## src/rtl/ps2_kbd_rx.sv

```systemverilog
// PS/2 device-to-host keyboard receiver: synchronise, deglitch ps2_clk, deframe, raise kbd_intr.
// Optional build macro PS2_PARITY_CHK_EN enables the odd-parity check on every received frame.
module ps2_kbd_rx #(
    parameter int FILTER_LEN   = 8,
    parameter int TIMEOUT_CYCS = 200000
) (
    input  logic       clk,
    input  logic       rst,
    input  logic       ps2_clk,
    input  logic       ps2_data,
    input  logic       intr_ack,
    output logic [7:0] scancode,
    output logic       kbd_intr,
    output logic       overrun,
    output logic       frame_err
);

    localparam int FW = (FILTER_LEN > 1) ? $clog2(FILTER_LEN + 1) : 1;
    localparam int TW = $clog2(TIMEOUT_CYCS + 1);
    localparam logic [FW-1:0] FLT_MAX = FW'(FILTER_LEN - 1);
    localparam logic [TW-1:0] TO_MAX  = TW'(TIMEOUT_CYCS - 1);

    typedef enum logic [1:0] {
        S_IDLE,
        S_DATA,
        S_PARITY,
        S_STOP
    } state_t;

    state_t          r_state;
    logic            r_clk_s1, r_clk_s2;
    logic            r_dat_s1, r_dat_s2;
    logic            r_clk_filt;
    logic [FW-1:0]   r_flt_cnt;
    logic            r_fall;
    logic [2:0]      r_bit_cnt;
    logic [7:0]      r_sh;
    logic [TW-1:0]   r_to_cnt;
    logic            w_par_ok;

    always_ff @(posedge clk) begin
        if (rst) begin
            r_clk_s1 <= 1'b1;
            r_clk_s2 <= 1'b1;
            r_dat_s1 <= 1'b1;
            r_dat_s2 <= 1'b1;
        end else begin
            r_clk_s1 <= ps2_clk;
            r_clk_s2 <= r_clk_s1;
            r_dat_s1 <= ps2_data;
            r_dat_s2 <= r_dat_s1;
        end
    end

    // The filtered level only moves after FILTER_LEN consecutive differing samples;
    // the fall strobe is registered so it lines up with the already-synchronised data.
    always_ff @(posedge clk) begin
        if (rst) begin
            r_clk_filt <= 1'b1;
            r_flt_cnt  <= '0;
            r_fall     <= 1'b0;
        end else begin
            r_fall <= 1'b0;
            if (r_clk_s2 != r_clk_filt) begin
                if (r_flt_cnt == FLT_MAX) begin
                    r_clk_filt <= r_clk_s2;
                    r_flt_cnt  <= '0;
                    r_fall     <= r_clk_filt;
                end else begin
                    r_flt_cnt <= r_flt_cnt + 1'b1;
                end
            end else begin
                r_flt_cnt <= '0;
            end
        end
    end

    always_ff @(posedge clk) begin
        if (r_fall && (r_state == S_DATA)) begin
            r_sh[r_bit_cnt] <= r_dat_s2;
        end
    end

`ifdef PS2_PARITY_CHK_EN
    logic r_par;

    always_ff @(posedge clk) begin
        if (r_fall && (r_state == S_PARITY)) begin
            r_par <= r_dat_s2;
        end
    end

    assign w_par_ok = ^{r_sh, r_par};
`else
    assign w_par_ok = 1'b1;
`endif

    always_ff @(posedge clk) begin
        if (rst) begin
            r_state   <= S_IDLE;
            r_bit_cnt <= '0;
            r_to_cnt  <= '0;
            scancode  <= '0;
            kbd_intr  <= 1'b0;
            overrun   <= 1'b0;
            frame_err <= 1'b0;
        end else begin
            if (intr_ack) begin
                kbd_intr  <= 1'b0;
                overrun   <= 1'b0;
                frame_err <= 1'b0;
            end
            if (r_fall) begin
                r_to_cnt <= '0;
                case (r_state)
                    S_IDLE: begin
                        if (!r_dat_s2) begin
                            r_state   <= S_DATA;
                            r_bit_cnt <= '0;
                        end else begin
                            frame_err <= 1'b1;
                        end
                    end
                    S_DATA: begin
                        r_bit_cnt <= r_bit_cnt + 1'b1;
                        if (r_bit_cnt == 3'd7) begin
                            r_state <= S_PARITY;
                        end
                    end
                    S_PARITY: begin
                        r_state <= S_STOP;
                    end
                    S_STOP: begin
                        r_state <= S_IDLE;
                        // An ack in the same cycle frees the slot, so the new byte is taken.
                        if (r_dat_s2 && w_par_ok) begin
                            if (!kbd_intr || intr_ack) begin
                                scancode <= r_sh;
                                kbd_intr <= 1'b1;
                            end else begin
                                overrun <= 1'b1;
                            end
                        end else begin
                            frame_err <= 1'b1;
                        end
                    end
                    default: begin
                        r_state <= S_IDLE;
                    end
                endcase
            end else if (r_state != S_IDLE) begin
                if (r_to_cnt == TO_MAX) begin
                    r_state   <= S_IDLE;
                    r_to_cnt  <= '0;
                    frame_err <= 1'b1;
                end else begin
                    r_to_cnt <= r_to_cnt + 1'b1;
                end
            end
        end
    end

endmodule

```

## config.mk

```make
export PLATFORM = asap7
export DESIGN_NAME = ps2_kbd_rx
export DESIGN_NICKNAME = d
export VERILOG_FILES = /design/src/rtl/ps2_kbd_rx.sv
export SDC_FILE = /design/constraint.sdc
export NUM_CORES = 1
export LEC_CHECK = 0
export ABC_AREA = 1
export BUFFER_PORTS_ARGS = -buffer_cell BUFx2_ASAP7_75t_R
export CAP_MARGIN = 20
export CORE_UTILIZATION = 50
export CORNER = BC
export CTS_BUF_LIST = BUFx8_ASAP7_75t_R BUFx16f_ASAP7_75t_R
export DETAILED_ROUTE_END_ITERATION = 16
export HOLD_SLACK_MARGIN = 8.0
export PLACE_DENSITY = 0.75
export SLEW_MARGIN = 10
export SYNTH_ARGS = -nofsm -noshare
export SYNTH_HDL_FRONTEND = slang
export SYNTH_SLANG_ARGS = --single-unit
export TNS_END_PERCENT = 30
```

## constraint.sdc

```tcl
# times in ps, capacitances in fF
create_clock -name clk -period 302 [get_ports clk]
set_input_delay 15.1 -clock clk [delete_from_list [all_inputs] [get_ports clk]]
set_output_delay 15.1 -clock clk [all_outputs]
set_load 0.5 [all_outputs]
```

# Word level (Yosys, flattened, before mapping)
# Cells that the tools add are included.
[op_classes]
addsub = 3
order_cmp = 2
n_eq_ne = 10
muxes = 29
bitwise_logic = 2
n_reduce_logical = 16
[op_table]
columns = ["cell", "count"]
rows = [
  ["$add 18x1->18 const B", 1],
  ["$eq 18x18->1 const B", 1],
  ["$mux 18", 1],
  ["$mux 1", 17],
  ["$mux 2", 5],
  ["$bwmux 8", 1],
  ["$pmux 2 s4", 1],
  ["$reduce_and 4->1", 2],
  ["$reduce_bool 2->1", 4],
  ["$pmux 3 s2", 1],
  ["$reduce_or 3->1", 2],
  ["$add 4x1->4 const B", 1],
  ["$eq 2x2->1 const B", 2],
  ["$eq 4x3->1 const B", 1],
  ["$lt 3x4->1 const B", 1],
  ["$add 3x1->3 const B", 1],
  ["$demux 1 s3", 1],
  ["$eq 3x3->1 const B", 1],
  ["$ge 3x1->1 const B", 1],
  ["$mux 3", 1],
  ["$ne 3x2->1 const B", 1],
  ["$ne 3x3->1 const B", 1],
  ["$reduce_and 3->1", 1],
  ["$eq 2x1->1 const B", 1],
  ["10 further kinds", 12],
]
[totals]
register_bits = 52
input_bits = 5
output_inout_bits = 11
elab_cells = 77

# Depth between registers and ports, before layout
# Gate-level depths: netlist (run 1).
[logic_depth]
ltp_word = 6
depth_mapped = 8
depth_no_buf = 8

# Worst setup path after synthesis (run 1)
# Ideal clock, no wire load.
[synth_timing]
path_kind = "reg-to-reg"
startpoint = "register r_to_cnt[0]"
endpoint = "register r_to_cnt[13]"
setup_time_ps = 15.3
arrival_ps = 161.7
required_ps = 286.7
slack_ps = 125.0
path_stages_with_launch = 9
n_path_buf = 0
period_less_slack_ps = 177.0
path_cell_list = "DFFHQNx1 -> NOR2x2 -> NAND2x1 -> NOR2x2 -> NAND2x2 -> NOR2x2 -> NAND2x2 -> OAI21x1 -> NOR2x2"
[synth_between]
elab_chain_len = 2
elab_cells_between_ends = 3
classes_between = "add/sub (1); eq/ne (1); mux (1)"
[synth_lines]
columns = ["item", "line_no", "rtl"]
rows = [
  ["start, declared", "38", "logic [TW-1:0] r_to_cnt;"],
  ["start signal, assigned", "157", "r_to_cnt <= r_to_cnt + 1'b1;"],
  ["$add 18x1->18 / $eq 18x18->1 (equally long branches)", "157, 152", ""],
  ["$mux 18 (*)", "152", "if (r_to_cnt == TO_MAX) begin"],
]
# Every way passes the cells marked *; elsewhere a longest branch is shown, timed or not.
# A chain may end at the register's enable or synchronous reset.

# Worst setup path after layout (run 1)
[layout_timing]
startpoint = "register r_state[0]"
endpoint = "register r_to_cnt[17]"
[layout_between]
elab_chain_len = 1
[layout_lines]
columns = ["item", "line_no", "rtl"]
rows = [
  ["start, declared", "30", "state_t r_state;"],
  ["start signal, assigned", "100", "r_state <= S_IDLE;"],
  ["start signal, assigned", "118", "r_state <= S_DATA;"],
  ["start signal, assigned", "127", "r_state <= S_PARITY;"],
  ["$reduce_bool 2->1", "151", "end else if (r_state != S_IDLE) begin"],
]
# No other way between the ends.

==> run summary, run 1 <==
Asr flop ratio synth - 0%
First-pass GRT wire length - 880 µm
Inserted Clock Buffers - 5
Grt total ovfl - 0
Root Driver - BUFx8
Final Routed Wirelength - 507 µm
Register area share after synthesis - 41.04%
Netlist cell types - 32
Unrepaired setup endpoints after global routing - false
Post-synth net total - 293
Setup violators final - 0
Global placement routability congestion - 0.5322
Final period utilization - 67.09%
Cells after Synth - 288
Postcts setup bufs - 0
Status - completed
CTS sink cnt - 52
Critical Path Fanout Max - 11
Hold WC Path Type - in2reg
CTS tree - built
P per Cell Area - 10,920 nW/µm²
Post-DP Area - 39.12 µm²
Clk Latency, worst-skew pair - 38 ps
Nets - 314
R2R setup slack - 99 ps
Largest net degree at the start of global routing - 18
Clock buffer depth - 2
Critical path data required time - 331 ps
Number of port buffers - 15
HPWL after DPL - 388.7 µm
Fin area - 40.93 µm²
Inserted Diodes - 0
Total Power - 446.7 µW
Iteration-0 DRC Markers - 17
Critical path class - reg2reg
Number of global-route vias before repair - 2,070
Initial Util - 51.74%
Die footprint - 112.3 µm²
Share of layout cells above drive strength 1 - 21.61%
Crit path DAT - 232 ps
Core Area - 71.41 µm²
Fin crit period - 202.6 ps
Achievable Freq - 4935 MHz
Max-slew headroom - 75.04%
Post-Syn Area per Cell - 0.1283 µm²
Final Hold Vio Count - 0
Synthesized cell area - 36.95 µm²
Clock Skew - 2.537 ps
Leakage power - 24.11 nW
Endpoint class of the critical path - register
Max_cap viols - 0
Fin. max-slew vios - 0
GRT Util Overall - 5.955%
Routed Antenna Nets - 0
Via count - 2,199
Number of H-tree levels - 2
# DRC - 0
Setup TNS - 0 ps
CP Launch Type - register
FP Rows - 31
I/O Pins - 16
Actual slew at the worst max-slew pin - 79.86 ps
Post-layout util - 57.31%
Wirelength per Cell - 1.363 µm
Vias/cell - 5.911
Worst-path clk slew - 15 ps
Die Ht - 10.60 µm
Hold WS - 10.76 ps
Max IR drop VDD - 0.002639 V
Number of synthesis warnings - 1
Register bit total from synthesis - 52
Die W - 10.60 µm
Area Overhead vs Synth - 10.77%
Top FF cell, synth - DFFHQNx1
Initial DRT Pass Iterations - 4
-- cell usage in the layout (no fill, tap or decap), types with 2 or more instances in the layout --
| cell | instances |
|---|---|
| DFFHQNx1 | 52 |
| OA211x2 | 2 |
| AOI21x1 | 15 |
| NAND2x1 | 37 |
| BUFx2 | 22 |
| XOR2x2 | 2 |
| AND4x1 | 2 |
| AND3x1 | 28 |
| BUFx8 | 5 |
| NAND3x1 | 3 |
| AOI221x1 | 2 |
| OAI21x1 | 14 |
| OR4x1 | 2 |
| INVx2 | 2 |
| OR2x2 | 4 |
| AND2x2 | 4 |
| NOR2x2 | 4 |
| NOR2x1 | 28 |
| INVx1 | 44 |
| NAND2x2 | 4 |
| NOR3x1 | 4 |
| AO21x1 | 9 |
| OA21x2 | 13 |
-- where the power goes --
part | leakage [nW] | switching (mW) | internal, mW
Sequential | 8.09 | 0.000684 | 0.260
Combinational | 15.1 | 0.00988 | 0.00613
Clock | 0.904 | 0.0897 | 0.0805
Total | 24.1 | 0.100 | 0.346
-- synthesized netlist by cell type (2+ instances only) --
master / count / area [µm²]
DFFHQNx1: 52 / 15.16
INVx1: 43 / 1.881
NAND2x1: 37 / 3.237
AND3x1: 28 / 2.449
NOR2x1: 28 / 2.449
AOI21x1: 15 / 1.750
OAI21x1: 14 / 1.633
OA21x2: 13 / 1.327
AO21x1: 9 / 0.7873
AND2x2: 4 / 0.3499
BUFx2: 4 / 0.2916
NAND2x2: 4 / 0.5832
NOR2x2: 4 / 0.5832
NOR3x1: 4 / 0.6415
OR2x2: 4 / 0.3499
NAND3x1: 3 / 0.4811
AND4x1: 2 / 0.2041
AOI221x1: 2 / 0.4082
BUFx3: 2 / 0.1750
OA211x2: 2 / 0.2333
OR4x1: 2 / 0.2041
XOR2x2: 2 / 0.3208
-- per-stage QoR --
stage,setup WS [ps],cells
floorplan,125.0,288
global placement,101.2,357
detailed placement,97.79,357
CTS,99.70,372
global route,88.29,372
finish,99.38,372
-- kinds of logic after synthesis --
family                 after synthesis  synth area share [%]
AND/OR/NAND/NOR                    124                 32.95
AO/OA/AOI/OAI                       57                 17.48
flip-flops                          52                 41.04
buffers and inverters               52                 7.222
XOR/XNOR                             3                 1.302
-- what timing repair did --
action                                 in CTS  in global routing
endpoints found under the hold margin       7                  0
hold buffers                                7                  0
gates resized for setup                     0                  0
-- routing by layer --
| metal | track usage, % | routed length (µm) |
|---|---|---|
| M5 | 1.435 | 8 |
| M3 | 11.07 | 234 |
| M4 | 2.068 | 36 |
| M6 | 0 | 0 |
| M7 | 0 | 0 |
| M2 | 14.53 | 228 |
-- worst max-delay path: stages, from the launching register on --
cell	delay, ps
DFFHQNx1	56
NAND2x2	23
INVx1	25
NOR2x1	12
INVx1	15
NOR3x1	12
NAND2x1	16
XNOR2x2	27
NOR2x1	7
-- flip-flops by register name (all words and copies together) (netlist names), 2 cells and up --
register / flops
r_to_cnt: 18
r_sh: 8
scancode: 8
r_flt_cnt: 4
r_bit_cnt: 3
r_state: 2
-- area by class of cell --
type | count | area (µm²)
Fill cell | 369 | 30.49
Timing Repair Buffer | 22 | 1.604
Tap cell | 62 | 1.808
Multi-Input combinational cell | 184 | 19.11
Clock inverter | 3 | 0.4228
Inverter | 44 | 1.939
Sequential cell | 52 | 15.16
Clock buffer | 5 | 0.8748
-- final timing paths --
check	startpoint	end	cells past startpoint
max	r_state[0]$_SDFFE_PP0P_	r_to_cnt[17]$_SDFFE_PP0P_	8
max reg2reg	r_state[0]$_SDFFE_PP0P_	r_to_cnt[17]$_SDFFE_PP0P_	8
min	intr_ack	kbd_intr$_SDFF_PP0_	4
min reg2reg	r_clk_s1$_SDFF_PP1_	r_clk_s2$_SDFF_PP1_	1
(Power assumes the default switching activity.)
==> run 2, diff against run 1 <==
==> constraint.sdc (replaced) <==
# times in ps, capacitances in fF
create_clock -name clk -period 190 [get_ports clk]
set_input_delay 9.5 -clock clk [delete_from_list [all_inputs] [get_ports clk]]
set_output_delay 9.5 -clock clk [all_outputs]
set_load 0.5 [all_outputs]
==> run summary, run 2 (synthesized netlist as in run 1, its figures left out) <==
Status - completed
Post-CTS sizing - 0 (unchanged)
Setup violators final - 0 (unchanged)
FILL cells - 363 (-1.6%)
Number of global-route vias before repair - 2,155 (+4.1%)
R2r startpoint - r_state[1]$_SDFFE_PP0P_
Crit path DAT - 204 ps (-27 ps)
Most common cell after layout, fill and taps aside - DFFHQNx1
Endpoint class of the critical path - register
Die W - 10.60 µm (unchanged)
Critical path class - reg2reg
HPWL after DPL - 395.4 µm (+1.7%)
Actual slew at the worst max-slew pin - 73.35 ps (-6.515 ps)
Largest net degree at the start of global routing - 17 (-1)
Clock buffer depth - 2 (unchanged)
Largest regs - r_to_cnt x18, r_sh x8, scancode x8
Commonest non-fill, non-tap cells in the layout - DFFHQNx1, INVx1, NAND2x1
First-pass GRT wire length - 902 µm (+2.5%)
Hold WC Path Type - in2reg
Setup TNS - 0 ps (unchanged)
GRT Util Overall - 6.102% (+0.15 points)
Final period utilization - 91.30% (+24 points)
Initial Util - 51.74% (unchanged)
R2R setup slack - 17 ps (-83 ps)
Global placement routability congestion - 0.5419 (+1.8%)
Initial DRT Pass Iterations - 2 (-2)
Final Routed Wirelength - 521 µm (+2.8%)
Routed Antenna Nets - 0 (unchanged)
Hold Crit Endpoint - frame_err$_SDFF_PP0_
CTS sink cnt - 52 (unchanged)
Final Hold Vio Count - 0 (unchanged)
Via count - 2,336 (+6.2%)
Leakage power - 26.79 nW (+11%)
Register-to-Register Path Depth - 5 (-3)
Max-slew headroom - 77.08% (+2.0 points)
Total Power - 759.2 µW (+70%)
Worst-path clk slew - 15 ps (about the same)
Reg with most FFs - r_to_cnt
Nets - 333 (+6.1%)
Worst Min Path Start - rst
Max IR drop VDD - 0.007666 V (+190%)
Unrepaired setup endpoints after global routing - false
R2r endpoint - scancode[7]$_SDFFE_PP0P_
Iteration-0 DRC Markers - 43 (+26)
Share of layout cells above drive strength 1 - 26.14% (+4.5 points)
Area Overhead vs Synth - 15.27%
Critical Path Fanout Max - 16 (+5)
Wirelength per Cell - 1.332 µm (-2.2%)
# DRC - 0 (unchanged)
Fin crit period - 173.5 ps (-29.16 ps)
Vias/cell - 5.974 (+1.1%)
Max_cap viols - 0 (unchanged)
Die footprint - 112.3 µm² (unchanged)
Critical path data required time - 221 ps (-110 ps)
I/O Pins - 16 (unchanged)
Number of H-tree levels - 2 (unchanged)
Inserted Clock Buffers - 5 (unchanged)
Die Ht - 10.60 µm (unchanged)
Number of port buffers - 15 (unchanged)
Max reg flops - 18 (unchanged)
Hold path cells - 4 (unchanged)
Core Area - 71.41 µm² (unchanged)
CTS tree - built
CP Launch Type - register
Clk Latency, worst-skew pair - 39 ps (about the same)
Achievable Freq - 5765 MHz (+17%)
Fin. max-slew vios - 0 (unchanged)
Inserted Diodes - 0 (unchanged)
P per Cell Area - 17,830 nW/µm² (+63%)
Grt total ovfl - 0 (unchanged)
Root Driver - BUFx8
FP Rows - 31 (unchanged)
Clock Skew - 2.870 ps (+0.3332 ps)
-- run 2: cell types whose count changed in the layout (fill, tap and decap cells not counted) --
cell,previous run,this run
BUFx3,0,16
BUFx2,22,25
BUFx16f,0,1
CKINVDCx5p33,1,0
INVx2,2,1
INVx5,0,1
-- run 2: through the flow --
stage | hold slack [ps] | instance area (µm²) | cells | util, % | setup WS (ps)
floorplan | 14.05 | 36.95 | 288 | - | 13.02
CTS | 11.17 | 42.59 | 391 | 59.64 | 16.33
detailed placement | 25.70 | 40.52 | 373 | 56.74 | 12.89
global route | 12.14 | 42.59 | 391 | 59.64 | 7.885
global placement | 25.56 | 40.52 | 373 | 56.74 | 13.91
finish | 11.55 | 42.59 | 391 | 59.64 | 16.54
-- run 2: power by group --
group	internal [mW]	switching [mW]	total (mW)
logic	0.0117	0.0166	0.0282
clock network	0.173	0.145	0.317
registers	0.413	0.00109	0.414
-- run 2: how the worst max path moves through the flow --
stage                                        start                   endpoint  depth (start not counted)
after floorplan           r_to_cnt[0]$_SDFFE_PP0P_  r_to_cnt[13]$_SDFFE_PP0P_                          8
after global routing      r_to_cnt[0]$_SDFFE_PP0P_  r_to_cnt[12]$_SDFFE_PP0P_                          8
after CTS                 r_to_cnt[0]$_SDFFE_PP0P_  r_to_cnt[12]$_SDFFE_PP0P_                          8
after global placement    r_to_cnt[3]$_SDFFE_PP0P_  r_to_cnt[13]$_SDFFE_PP0P_                          8
after detailed placement  r_to_cnt[0]$_SDFFE_PP0P_  r_to_cnt[13]$_SDFFE_PP0P_                          8
final                      r_state[1]$_SDFFE_PP0P_   scancode[7]$_SDFFE_PP0P_                          5
-- run 2: final cells by class --
class	instances	area [µm²]	area share [%]
multi-input combinational	184	19.11	44.88
sequential	52	15.16	35.60
timing repair buffer	41	3.222	7.566
inverter	44	1.939	4.553
tap	62	1.808	4.245
clock buffer	6	1.196	2.807
clock inverter	2	0.1458	0.3423
-- run 2: per-layer routing --
layer	GRT usage [%]	wire, µm	up-vias
M1	-	-	1002
M2	14.90	236	1251
M3	11.52	241	75
M4	1.959	36	8
M5	1.397	7	0
M6	0	0	0
M7	0	0	-
-- run 2: worst max-delay path, stage by stage (launching register included) --
cell and delay [ps]:
DFFHQNx1 45, BUFx3 20, NOR2x1 10, AND3x1 24
OA21x2 36, OA21x2 24
-- run 2: timing repair --
| action | 4_1_cts | 5_1_grt |
|---|---|---|
| endpoints found under the setup margin | 0 | 0 |
| setup buffers | 0 | 0 |
| hold endpoints to repair | 8 | 0 |
| hold buffers | 10 | 0 |
